===== src/rtl/fp_norm_round.sv =====
// fp_norm_round: iterative normalise, round-to-nearest-even and FP32 pack after the adder; `define FP_FLAGS_EN adds out_flags
module fp_norm_round #(
    parameter int SHIFT_STEP = 1
) (
    input  logic        clk,
    input  logic        rst_n,
    input  logic        in_valid,
    output logic        in_ready,
    input  logic        in_sign,
    input  logic        in_operator,
    input  logic [7:0]  in_exp,
    input  logic [27:0] in_mantis,
    input  logic        in_loss,
    output logic        out_valid,
    input  logic        out_ready,
    output logic [31:0] out_data
`ifdef FP_FLAGS_EN
    ,
    output logic [3:0]  out_flags
`endif
);
    typedef enum logic [1:0] {IDLE, NORM, ROUND, OUT} state_t;
    state_t      state_q, state_d;
    logic        sign_q, sign_d, op_q, op_d, loss_q, loss_d, valid_q, valid_d;
    logic [7:0]  exp_q, exp_d, sh, exp_field;
    logic [27:0] mant_q, mant_d;
    logic [31:0] data_q, data_d, res;
    logic [30:0] sum;
    logic [4:0]  lz;
    logic        found, g, s, ru, ovf;
`ifdef FP_FLAGS_EN
    logic [3:0]  flags_q, flags_d;
    assign out_flags = flags_q;
`endif
    assign in_ready  = state_q == IDLE;
    assign out_valid = valid_q;
    assign out_data  = data_q;
    // leading zeros of the working mantissa, used to cap each shift step
    always_comb begin
        lz    = 5'd0;
        found = 1'b0;
        for (int i = 27; i >= 0; i--) begin
            found = found | mant_q[i];
            lz    = lz + {4'd0, ~found};
        end
    end
    // shift this cycle = min(SHIFT_STEP, leading zeros, exp-1); exp-1 stops at the subnormal boundary
    always_comb begin
        sh = 8'(SHIFT_STEP);
        sh = ({3'd0, lz} < sh) ? {3'd0, lz} : sh;
        sh = (exp_q - 8'd1 < sh) ? exp_q - 8'd1 : sh;
    end
    // RNE on guard/sticky; the 31-bit add carries subnormal->normal and max-normal->infinity
    always_comb begin
        g         = mant_q[3];
        s         = |mant_q[2:0] | loss_q;
        ru        = g & (s | mant_q[4]);
        exp_field = mant_q[27] ? exp_q : 8'd0;
        sum       = {exp_field, mant_q[26:4]} + {30'd0, ru};
        ovf       = (exp_q == 8'hFF) || (sum[30:23] == 8'hFF);
        res       = ovf ? {sign_q, 8'hFF, 23'd0}
                  : {(mant_q == 28'd0 && !loss_q && op_q) ? 1'b0 : sign_q, sum};
    end
    // next-state and datapath updates for the IDLE/NORM/ROUND/OUT sequence
    always_comb begin
        state_d = state_q;
        sign_d  = sign_q;
        op_d    = op_q;
        loss_d  = loss_q;
        exp_d   = exp_q;
        mant_d  = mant_q;
        valid_d = valid_q;
        data_d  = data_q;
`ifdef FP_FLAGS_EN
        flags_d = flags_q;
`endif
        case (state_q)
            IDLE: if (in_valid) begin
                state_d = NORM;
                sign_d  = in_sign;
                op_d    = in_operator;
                loss_d  = in_loss;
                exp_d   = in_exp;
                mant_d  = in_mantis;
            end
            NORM: if (exp_q == 8'hFF || mant_q == 28'd0 || mant_q[27] || exp_q <= 8'd1)
                state_d = ROUND;
            else begin
                mant_d = mant_q << sh;
                exp_d  = exp_q - sh;
            end
            ROUND: begin
                state_d = OUT;
                valid_d = 1'b1;
                data_d  = res;
`ifdef FP_FLAGS_EN
                flags_d = {g | s, ovf, !ovf && sum[30:23] == 8'd0 && (g | s), !ovf && sum == 31'd0};
`endif
            end
            OUT: if (out_ready) begin
                state_d = IDLE;
                valid_d = 1'b0;
            end
        endcase
    end
    // state and registered outputs, async active-low reset
    always_ff @(posedge clk or negedge rst_n) begin
        if (!rst_n) begin
            state_q <= IDLE;
            sign_q  <= 1'b0;
            op_q    <= 1'b0;
            loss_q  <= 1'b0;
            exp_q   <= 8'd0;
            mant_q  <= 28'd0;
            valid_q <= 1'b0;
            data_q  <= 32'd0;
`ifdef FP_FLAGS_EN
            flags_q <= 4'd0;
`endif
        end else begin
            state_q <= state_d;
            sign_q  <= sign_d;
            op_q    <= op_d;
            loss_q  <= loss_d;
            exp_q   <= exp_d;
            mant_q  <= mant_d;
            valid_q <= valid_d;
            data_q  <= data_d;
`ifdef FP_FLAGS_EN
            flags_q <= flags_d;
`endif
        end
    end
endmodule


===== config.mk =====
export PLATFORM = asap7
export DESIGN_NAME = fp_norm_round
export DESIGN_NICKNAME = d
export VERILOG_FILES = /design/src/rtl/fp_norm_round.sv
export SDC_FILE = /design/constraint.sdc
export NUM_CORES = 1
export LEC_CHECK = 0
export BUFFER_PORTS_ARGS = -buffer_cell BUFx2_ASAP7_75t_R
export CORE_MARGIN = 1.5
export CORE_UTILIZATION = 32
export CORNER = WC
export CTS_CLUSTER_DIAMETER = 25
export CTS_CLUSTER_SIZE = 12
export DETAILED_ROUTE_END_ITERATION = 10
export REMOVE_ABC_BUFFERS = 1
export SYNTH_ARGS = -nofsm -noshare
export SYNTH_HDL_FRONTEND = slang
export SYNTH_SLANG_ARGS = --single-unit
export TNS_END_PERCENT = 1

===== constraint.sdc =====
# times in ps, capacitances in fF
create_clock -name clk -period 640 [get_ports clk]
set_input_delay 160 -clock clk [delete_from_list [all_inputs] [get_ports clk]]
set_output_delay 160 -clock clk [all_outputs]
set_load 3 [all_outputs]

## Word-level counts from Yosys, hierarchy flattened

Cells that the tools add are included.

| word-level totals | value |
|---|---|
| register bits after elaboration | 74 |
| bits of input ports | 43 |
| output and inout port bits | 34 |

| cells by class | value |
|---|---|
| order comparisons | 3 |
| reductions and logical operators | 16 |
| add/sub/neg operators | 30 |
| bitwise logic cells | 58 |
| equality and inequality tests | 9 |
| multiplexer cells | 17 |
| shifts and indexed selects | 1 |

Operators by type and width:

| kind | count |
|---|---|
| $add A5 B1 Y5 | 23 |
| $mux W28 | 2 |
| $pmux W28 S2 | 1 |
| $mux W32 | 1 |
| $mux W8 | 4 |
| $add A31 B1 Y31 | 1 |
| $or A1 B1 Y1 | 29 |
| $logic_not A28 Y1 | 1 |
| $not A1 Y1 | 28 |
| $shl A28 B8 Y28 | 1 |
| $eq A8 B8 Y1 const B | 2 |
| $pmux W8 S2 | 1 |
| $le A8 B1 Y1 const B | 1 |
| $lt A8 B5 Y1 | 1 |
| $ne A2 B2 Y1 const B | 4 |
| $pmux W2 S4 | 1 |
| $sub A8 B1 Y8 const B | 1 |
| $sub A8 B8 Y8 | 1 |
| $mux W2 | 3 |
| $reduce_and A3 Y1 | 2 |
| $add A4 B1 Y5 | 1 |
| $lt A5 B1 Y1 const B | 1 |
| $mux W5 | 1 |
| $add A3 B1 Y4 | 1 |
| other kinds (14) | 22 |

## Longest topological paths before layout

Gate-level depths: netlist (run 1).

| logic depth | value |
|---|---|
| depth in word-level cells | 36 |
| gate-level depth with buffers | 9 |

## Worst setup path before layout (run 1)

OpenSTA, ideal clock, no wires.

| path | value |
|---|---|
| path type | reg2reg |
| start point | register mant_q[6] |
| end point | register data_q[30] (netlist: out_data[30]) |
| arrival time | 519.6 ps |
| cell stages (with the launch flop) | 7 |
| library setup time | 39.3 ps |
| setup slack | 81.1 ps |
| path through | DFFASRHQNx1 OR5x2 OR5x2 OR3x2 OR4x2 XNOR2x1 AOI22x1 |

| on the way | value |
|---|---|
| word-level cells in the longest chain between the ends | 4 |

RTL lines:

| what | RTL line | RTL |
|---|---|---|
| start, declared | 26 | `logic [27:0] mant_q, mant_d;` |
| start signal, assigned | 126 | `mant_q <= mant_d;` |
| $add A31 B1 Y31 * | 59 | `sum = {exp_field, mant_q[26:4]} + {30'd0, ru};` |
| $eq A8 B8 Y1 | 60 | `ovf = (exp_q == 8'hFF) \|\| (sum[30:23] == 8'hFF);` |
| $logic_or A1 B1 Y1 | 60 |  |
| $mux W32 * | 61 | `res = ovf ? {sign_q, 8'hFF, 23'd0}` |
| end signal, assigned | 128 | `data_q <= data_d;` |
| end, declared | 27 | `logic [31:0] data_q, data_d, res;` |

Every way passes the cells marked *; elsewhere a longest branch is shown, timed or not.
A chain may end at the register's enable or synchronous reset.

## Worst setup path after layout (run 1)

| path | value |
|---|---|
| start point | register mant_q[5] |
| end point | register data_q[30] (netlist: out_data[30]) |

The elaborated chain is that of the path after synthesis.

==> metrics.md, run 1 <==
| Metric | Value |
|---|---|
| Status | `finished clean` |
| Max_cap viols | `0` |
| DRC errors left | `0` |
| Final net count | `647` |
| Cts bufs inserted | `9` |
| TritonRoute pass-1 iters | `4` |
| Max transition margin | `0.2483` |
| Min cycle time layout | `577.0 ps` |
| Max clock buf depth | `2` |
| Setup violations, final | `0` |
| Clk pwr share | `0.115` |
| Top-Level Pins | `77` |
| First-pass GRT wire length | `2322 µm` |
| Clock latency on the worst-skew pair | `95 ps` |
| Die width | `17.08 µm` |
| Critical path class | `flop to flop` |
| Combined buffer and inverter count along the critical path | `0` |
| Starting Density | `0.3280` |
| Crit. End Element | `flop` |
| Most used cell along the critical path | `OR5x2` |
| Post-synth top area share | `0.4424` |
| Maximum vdd ir drop | `0.001942 V` |
| Wire length per cell | `2.100 µm` |
| Most frequent cells after synthesis | `INVx1, DFFASRHQNx1, AO21x1` |
| Clk sinks | `74` |
| Number of distinct library cells after synthesis | `34` |
| Via/cell ratio | `6.712` |
| CP top delay family | `simple AND/OR/NAND/NOR gates` |
| Post-Route WL | `1493 µm` |
| R2R cell count | `6` |
| Psw | `0.2780 mW` |
| Setup crit start kind | `flop` |
| Max Slew Vio Count | `0` |
| Leak | `629.3 nW` |
| N_diodes | `0` |
| Row cnt | `51` |
| Core Area | `193.3 µm²` |
| Share of cells above drive strength 1 | `0.2496` |
| Layout Cells excl Fill | `711` |
| Unrepaired setup endpoints after global routing | `false` |
| Gate power share | `0.529` |
| Die extent in y | `17.08 µm` |
| Max Clock Skew | `6.823 ps` |
| Root Driver | `BUFx4` |
| Stages on the worst setup path | `6` |
| Sequential power share | `0.357` |
| Fin. Hold Viols | `0` |
| Die area | `291.6 µm²` |
| Clk slew on worst S/H paths | `35 ps` |
| Place WS | `64.22 ps` |
| PortBufs | `76` |
| Cells along the critical path | `OR5x2 -> OR5x2 -> OR3x2 -> OR4x2 -> XNOR2x1 -> AOI22x1` |
| CTS tree | `built` |
| Critical Path AT | `638 ps` |
| Routability congestion estimate | `0.5290` |
| Area growth syn-to-layout | `18.72%` |
| Req. time, crit path | `701 ps` |
| Synthesized area | `63.41 µm²` |
| Sequential-to-total area share from yosys stat | `0.4424` |
| Vias in the first global route | `4,418` |
| Slowest-stage cell, CP | `DFFASRHQNx1` |
| Crit share post-route | `0.9016` |
| Post-cts sizing count | `0` |
| Slowest stage delay, CP | `119 ps` |
| Sw frac | `0.4283` |
| Async S/R FF share, synth | `1.000` |
| Inst Count DP | `695` |
| H-Tree Depth | `3` |
| Pint | `0.3705 mW` |
| Max Fclk | `1733 MHz` |
| Slew of the pin with the lowest slew margin | `240.5 ps` |
| Post-DP HPWL | `1110 µm` |
| Setup bufs post-CTS | `0` |
| Synth area leader | `DFFASRHQNx1` |
| Cell count after synthesis | `468` |
| Syn. warnings | `1` |
| Cts hold-fix bufs | `0` |
| Peak fanout along the critical path | `7` |
| PD cells | `8623 nW/µm²` |
| WHS Path Cells | `1` |
| Antenna Nets Post-Route | `0` |
| Grt total ovfl | `0` |
| Hold Path Class | `flop to flop` |
| Vias | `4,772` |
| #FFs+latches synth | `74` |
| Fin worst setup slack | `62.97 ps` |
| Most common cell in the netlist | `INVx1` |
| Synth area leaders | `DFFASRHQNx1, AO22x1, AO21x1` |
| Most used DFF post-synth | `DFFASRHQNx1` |
| Mean post-synth cell area | `0.1355 µm²` |
| Iteration-0 DRC Markers | `108` |
| Overall Global Routing Usage | `0.06330` |
| Largest net degree at the start of global routing | `40` |
==> per-stage QoR <==
step                hold slack (ps)  power, mW  TNS [ps]  area, µm²    util
global placement              83.14     0.5740         0      73.48  0.3801
detailed placement            84.00     0.5783         0      73.48  0.3801
global route                  85.88     0.6785         0      75.28  0.3894
floorplan                     79.06     0.5038     -5968      63.42       -
finish                        83.00     0.6491         0      75.28  0.3894
CTS                           83.48     0.6519         0      75.28  0.3894
==> worst paths after layout <==
check / end / start / slack (ps)
max in group asynchronous: mant_q[20] / rst_n / 391
worst max register to register: out_data[30] / mant_q[5] / 63
worst max-delay path: out_data[30] / mant_q[5] / 63
min in group asynchronous: out_valid / rst_n / 87
worst min register to register: out_data[25] / out_data[25] / 83
worst min-delay path: out_data[25] / out_data[25] / 83
==> worst reg2reg max path, delay by kind of cell, from the launching register on <==
family	cells	stage delay [ps]
XOR/XNOR	1	37
flip-flops	1	119
AND/OR/NAND/NOR	4	367
AO/OA/AOI/OAI	1	21
==> routing by layer <==
metal	vias to the layer above	global-route usage	routed length [µm]
M5	0	0.02638	62
M1	1800	-	-
M3	265	0.1241	714
M6	0	0	0
M4	59	0.01917	139
M2	2648	0.1405	578
M7	-	0	0
==> placed cells by master, fill, tap and decap left out, types with 4 or more instances in the layout <==
| cell | count |
|---|---|
| OR2x2 | 12 |
| AND3x1 | 14 |
| OR4x1 | 10 |
| AND2x2 | 10 |
| AO32x1 | 15 |
| AOI21x1 | 4 |
| NAND2x1 | 19 |
| AO22x1 | 34 |
| OR3x1 | 12 |
| BUFx4 | 9 |
| AOI22x1 | 9 |
| OAI21x1 | 10 |
| XNOR2x2 | 5 |
| AO21x1 | 49 |
| INVx1 | 75 |
| OA21x2 | 6 |
| OAI22x1 | 5 |
| OR5x1 | 5 |
| DFFASRHQNx1 | 74 |
| AND4x1 | 10 |
| TIEHIx1 | 74 |
| NOR2x1 | 33 |
| BUFx2 | 90 |
==> layout make-up <==
| cell class | instances | area, µm² |
|---|---|---|
| fillers | 1007 | 118.1 |
| clock inverters | 3 | 0.2479 |
| clock buffers | 13 | 1.545 |
| well taps | 102 | 2.974 |
| repair buffers | 94 | 7.071 |
| tie cells | 74 | 3.237 |
| inverters | 75 | 3.281 |
| multi-input cells | 276 | 28.87 |
| flip-flops and latches | 74 | 28.05 |
==> registers in the layout, indices dropped and copies added, names as in the netlist <==
register / flops
state_q: 2
loss_q: 1
mant_q: 28
sign_q: 1
op_q: 1
out_valid: 1
exp_q: 8
out_data: 32
==> cells by family after synthesis <==
kind of cell,after synthesis,synth area share
simple gates,134,0.1968
buf+inv,117,0.1019
flops,74,0.4424
xor+xnor,6,0.01541
other cells,1,0.0006898
compound gates,136,0.2428
==> power by group through the flow <==
stage	sequential (mW)	combinational (mW)	clock [mW]
6_report	0.232	0.343	0.0745
5_1_grt	0.235	0.364	0.0790
4_1_cts	0.231	0.345	0.0753
3_5_place_dp	0.235	0.344	0
3_3_place_gp	0.234	0.340	0
2_1_floorplan	0.236	0.268	0
Power figures use the tool's default switching activity.
==> run 2, diff against run 1 <==
--- a/config.mk
+++ b/config.mk
@@ -12,6 +12,7 @@
 export CTS_CLUSTER_DIAMETER = 25
 export CTS_CLUSTER_SIZE = 12
 export DETAILED_ROUTE_END_ITERATION = 10
+export GPL_TIMING_DRIVEN = 0
 export REMOVE_ABC_BUFFERS = 1
 export SYNTH_ARGS = -nofsm -noshare
 export SYNTH_HDL_FRONTEND = slang
==> run 2 against run 1 <==
Compared with the run above: count of clock-buffer cells in the layout increased by 3; via count is 0.98% lower; total power grew 3.3%; largest cell class unchanged.
==> metrics.md, run 2 (same netlist as run 1, synthesis figures left out) <==
| Metric | Value |
|---|---|
| Wire length per cell | `2.055 µm` |
| Slowest stage delay, CP | `125 ps` |
| Unrepaired setup endpoints after global routing | `false` |
| Cells along the critical path | `OR4x1 -> OR5x1 -> AND2x2 -> AO32x2 -> BUFx12f -> BUFx12f -> NOR2x1 -> AO21x1` |
| R2R cell count | `8` |
| Filler Cells Inserted | `1,001` |
| Overall Global Routing Usage | `0.06174` |
| Hold Path Class | `flop to flop` |
| Peak fanout along the critical path | `20` |
| N_diodes | `0` |
| CTS tree | `built` |
| Final net count | `646` |
| Row cnt | `51` |
| Die width | `17.08 µm` |
| Hold_sp | `out_data[9]` |
| Req. time, crit path | `704 ps` |
| Max Clock Skew | `6.603 ps` |
| Starting Density | `0.3280` |
| Max FFs per register | `32` |
| Setup violations, final | `0` |
| Crit share post-route | `0.9575` |
| Root Driver | `BUFx4` |
| Vias | `4,725` |
| Cts bufs inserted | `9` |
| Clock latency on the worst-skew pair | `93 ps` |
| Max transition margin | `0.3546` |
| Reg2Reg Capture Point | `mant_q[16]` |
| Crit. End Element | `flop` |
| Max Fclk | `1632 MHz` |
| DRC errors left | `0` |
| Largest net degree at the start of global routing | `39` |
| Slew of the pin with the lowest slew margin | `206.5 ps` |
| Antenna Nets Post-Route | `0` |
| Clk slew on worst S/H paths | `35 ps` |
| Post-Route WL | `1459 µm` |
| Min cycle time layout | `612.8 ps` |
| Max clock buf depth | `2` |
| Vias in the first global route | `4,437` |
| Max Slew Vio Count | `0` |
| Grt total ovfl | `0` |
| PD cells | `8739 nW/µm²` |
| Top-Level Pins | `77` |
| Cts hold-fix bufs | `0` |
| Clk sinks | `74` |
| PortBufs | `76` |
| Worst Hold Path EP | `out_data[9]` |
| Fin. Hold Viols | `0` |
| Max_cap viols | `0` |
| Post-DP HPWL | `1104 µm` |
| WHS Path Cells | `1` |
| Status | `finished clean` |
| Setup crit start kind | `flop` |
| Iteration-0 DRC Markers | `133` |
| Fin worst setup slack | `27.17 ps` |
| Most used cell along the critical path | `BUFx12f` |
| First-pass GRT wire length | `2277 µm` |
| Pwr Total | `0.6708 mW` |
| Core Area | `193.3 µm²` |
| Place WS | `22.11 ps` |
| Share of cells above drive strength 1 | `0.2484` |
| Area growth syn-to-layout | `21.06%` |
| Routability congestion estimate | `0.5200` |
| Fin util | `0.3971` |
| Flop-to-flop setup slack | `27 ps` |
| Die area | `291.6 µm²` |
| Slowest-stage cell, CP | `DFFASRHQNx1` |
| TritonRoute pass-1 iters | `4` |
| Maximum vdd ir drop | `0.002035 V` |
| Critical path class | `flop to flop` |
| Leak | `672.4 nW` |
| Critical Path AT | `676 ps` |
| Most common cell after layout, fill and taps aside | `BUFx2` |
| Via/cell ratio | `6.655` |
| Launching point of the worst reg2reg path | `exp_q[1]` |
| H-Tree Depth | `3` |
| Die extent in y | `17.08 µm` |
| Most frequent cells in the layout | `BUFx2, INVx1, DFFASRHQNx1, TIEHIx1, AO21x1` |
run 2: layer usage:
layer | up-vias | routed length (µm) | global-route usage
M1 | 1799 | - | -
M2 | 2593 | 557 | 0.1379
M3 | 268 | 705 | 0.1206
M4 | 65 | 121 | 0.01740
M5 | 0 | 74 | 0.02666
M6 | 0 | 0 | 0
M7 | - | 0 | 0
run 2: stage by stage:
stage,hold slack [ps],TNS [ps],area [µm²],cells
after floorplan,79.06,-5968,63.42,499
after global placement,82.45,-9969,71.94,677
after detailed placement,83.85,0,74.26,688
after CTS,83.60,0,76.33,704
after global routing,81.85,0,76.76,710
final,82.71,0,76.76,710
run 2: worst max-delay path by stage:
stage / start / end / slack, ps
2_1_floorplan: mant_q[27] / exp_q[2] / -187
6_report: exp_q[1] / mant_q[16] / 27
3_3_place_gp: mant_q[27] / exp_q[6] / -296
3_5_place_dp: exp_q[3] / mant_q[16] / 22
5_1_grt: exp_q[1] / mant_q[16] / 5
4_1_cts: exp_q[3] / mant_q[16] / 16
run 2: critical path, delay by kind of cell, from the launching register on:
kind,cells,cell delay [ps]
AO/OA/AOI/OAI,2,112
buffers and inverters,2,84
flip-flops,1,125
AND/OR/NAND/NOR,4,250
run 2: repair_timing:
item,CTS,global route
setup buffers,0,6
endpoints found under the hold margin,0,0
endpoints found under the setup margin,0,7
gates resized for setup,0,0
run 2: power breakdown:
| group | total [mW] | switching (mW) | internal, mW |
|---|---|---|---|
| Clock | 0.0826 | 0.0361 | 0.0465 |
| Sequential | 0.243 | 0.0616 | 0.181 |
| Combinational | 0.345 | 0.178 | 0.166 |
| Total | 0.671 | 0.276 | 0.394 |
run 2: layout make-up:
class / count / area [µm²] / area share
clock buffer: 16 / 2.070 / 0.02697
inverter: 75 / 3.281 / 0.04274
multi-input combinational: 276 / 28.87 / 0.3761
sequential: 74 / 28.05 / 0.3654
tap: 102 / 2.974 / 0.03875
tie: 74 / 3.237 / 0.04217
timing repair buffer: 93 / 8.281 / 0.1079
==> run 3, diff against run 2 <==
--- a/config.mk
+++ b/config.mk
@@ -13,6 +13,7 @@
 export CTS_CLUSTER_SIZE = 12
 export DETAILED_ROUTE_END_ITERATION = 10
 export GPL_TIMING_DRIVEN = 0
+export RECOVER_POWER = 25
 export REMOVE_ABC_BUFFERS = 1
 export SYNTH_ARGS = -nofsm -noshare
 export SYNTH_HDL_FRONTEND = slang
==> run 3 against run 2 <==
Compared with the run above: worst setup slack got worse by 2.2 ps; register-to-register slack got worse by 2 ps; clock skew barely moved; sequential power barely moved; total power barely moved; clock power barely moved; cell count did not move; critical path depth did not move; largest power group unchanged.
==> metrics.md, run 3 (same netlist as run 1, synthesis figures left out) <==
| Metric | Value |
|---|---|
| Core Area | `193.3 µm²` |
| Max Clock Skew | `6.644 ps` |
| Max_cap viols | `0` |
| Grt total ovfl | `0` |
| Max clock buf depth | `2` |
| Routed length on M3 | `715 µm` |
| PD cells | `8790 nW/µm²` |
| CTS tree | `built` |
| Fin. Hold Viols | `0` |
| Most frequent cells in the layout | `BUFx2, INVx1, DFFASRHQNx1, TIEHIx1, AO21x1` |
| WL M4 | `117 µm` |
| Slew of the pin with the lowest slew margin | `269.4 ps` |
| Max Slew Vio Count | `0` |
| Max FFs per register | `32` |
| Via/cell ratio | `6.700` |
| Antenna Nets Post-Route | `0` |
| Post-DP HPWL | `1104 µm` |
| Slowest stage delay, CP | `125 ps` |
| Slowest-stage cell, CP | `DFFASRHQNx1` |
| Setup violations, final | `0` |
| Clock latency on the worst-skew pair | `93 ps` |
| Clk slew on worst S/H paths | `35 ps` |
| Vias | `4,757` |
| Vias in the first global route | `4,437` |
| Peak fanout along the critical path | `20` |
| Post-Route WL | `1469 µm` |
| DRC errors left | `0` |
| Root Driver | `BUFx4` |
| Leak | `660.1 nW` |
| Row cnt | `51` |
| Iteration-0 DRC Markers | `120` |
| Area growth syn-to-layout | `20.28%` |
| Hold Path Class | `flop to flop` |
| Die area | `291.6 µm²` |
| Crit share post-route | `0.9609` |
| Setup crit start kind | `flop` |
| Largest net degree at the start of global routing | `39` |
| TritonRoute pass-1 iters | `4` |
| CP top delay family | `simple AND/OR/NAND/NOR gates` |
| Fin util | `0.3945` |
| Setup TNS | `0 ps` |
| Status | `finished clean` |
| Critical Path AT | `679 ps` |
| Starting Density | `0.3280` |
| Req. time, crit path | `704 ps` |
| Die width | `17.08 µm` |
| Share of cells above drive strength 1 | `0.2484` |
| Clk sinks | `74` |
| PortBufs | `76` |
| N_diodes | `0` |
| Max Fclk | `1626 MHz` |
| Cts bufs inserted | `9` |
| Combined buffer and inverter count along the critical path | `2` |
| Routability congestion estimate | `0.5200` |
| Most used cell along the critical path | `BUFx12f` |
| Cells along the critical path | `OR4x1 -> OR5x1 -> AND2x2 -> AO32x2 -> BUFx12f -> BUFx12f -> NOR2x1 -> AO21x1` |
| Final net count | `646` |
| Die extent in y | `17.08 µm` |
| Maximum vdd ir drop | `0.002035 V` |
| Min cycle time layout | `615.0 ps` |
| Unrepaired setup endpoints after global routing | `false` |
| Wire length per cell | `2.069 µm` |
| Max transition margin | `0.1582` |
| Critical path class | `flop to flop` |
| First-pass GRT wire length | `2277 µm` |
| Most common cell after layout, fill and taps aside | `BUFx2` |
| Post-cts sizing count | `0` |
| M2 wire length | `559 µm` |
| Crit. End Element | `flop` |
| Cts hold-fix bufs | `0` |
| H-Tree Depth | `3` |
| Overall Global Routing Usage | `0.06174` |
| Top-Level Pins | `77` |
-- run 3: changes by cell type in the layout (fill, tap and decap cells not counted) --
cell and change:
BUFx16f -2, BUFx2 +2
-- run 3: final timing paths --
path | startpoint | depth (start not counted) | end | slack, ps
min in group asynchronous | rst_n | 2 | out_valid | 143
setup reg to reg | exp_q[1] | 8 | mant_q[16] | 25
hold / removal | out_data[9] | 1 | out_data[9] | 83
hold reg to reg | out_data[9] | 1 | out_data[9] | 83
max in group asynchronous | rst_n | 3 | out_data[12] | 261
setup / recovery | exp_q[1] | 8 | mant_q[16] | 25
-- run 3: power by group --
| part | internal, mW | switching (mW) | leakage [nW] |
|---|---|---|---|
| Combinational | 0.166 | 0.178 | 452 |
| Sequential | 0.182 | 0.0616 | 172 |
| Clock | 0.0465 | 0.0362 | 36.5 |
-- run 3: final cells by class --
| class | count | area [µm²] |
|---|---|---|
| flip-flops and latches | 74 | 28.05 |
| well taps | 102 | 2.974 |
| tie cells | 74 | 3.237 |
| clock buffers | 16 | 2.070 |
| multi-input cells | 276 | 28.87 |
| fillers | 1005 | 117.1 |
| repair buffers | 93 | 7.786 |
| inverters | 75 | 3.281 |
-- run 3: routing by layer --
layer  share of wire  vias to the layer above  track usage
M5             0.051                        0      0.02666
M1                 -                     1799            -
M7                 0                        -            0
M6                 0                        0            0
M3              0.49                      264       0.1206
M2              0.38                     2629       0.1379
M4             0.080                       65      0.01740
-- run 3: worst reg2reg max path, stage by stage (launching register included) --
cell and delay (ps):
DFFASRHQNx1 125, OR4x1 72, OR5x1 109, AND2x2 54
AO32x2 85, BUFx12f 50, BUFx12f 39, NOR2x1 24
AO21x1 27
-- run 3: repair_timing --
action                                  in CTS  in global routing
endpoints found under the hold margin        0                  0
endpoints found under the setup margin       0                  7
setup buffers                                0                  6
-- run 3: per-stage QoR --
step                      hold WS, ps  setup slack [ps]  power, mW  instance area (µm²)  std cells
after floorplan                 79.06            -186.9     0.5038                63.42        499
after global placement          82.45            -296.3     0.5706                71.94        677
after detailed placement        83.85             22.11     0.5894                74.26        688
after CTS                       83.60             15.54     0.6710                76.33        704
after global routing            84.92             4.747     0.7005                76.27        710
final                           82.71             25.02     0.6704                76.27        710
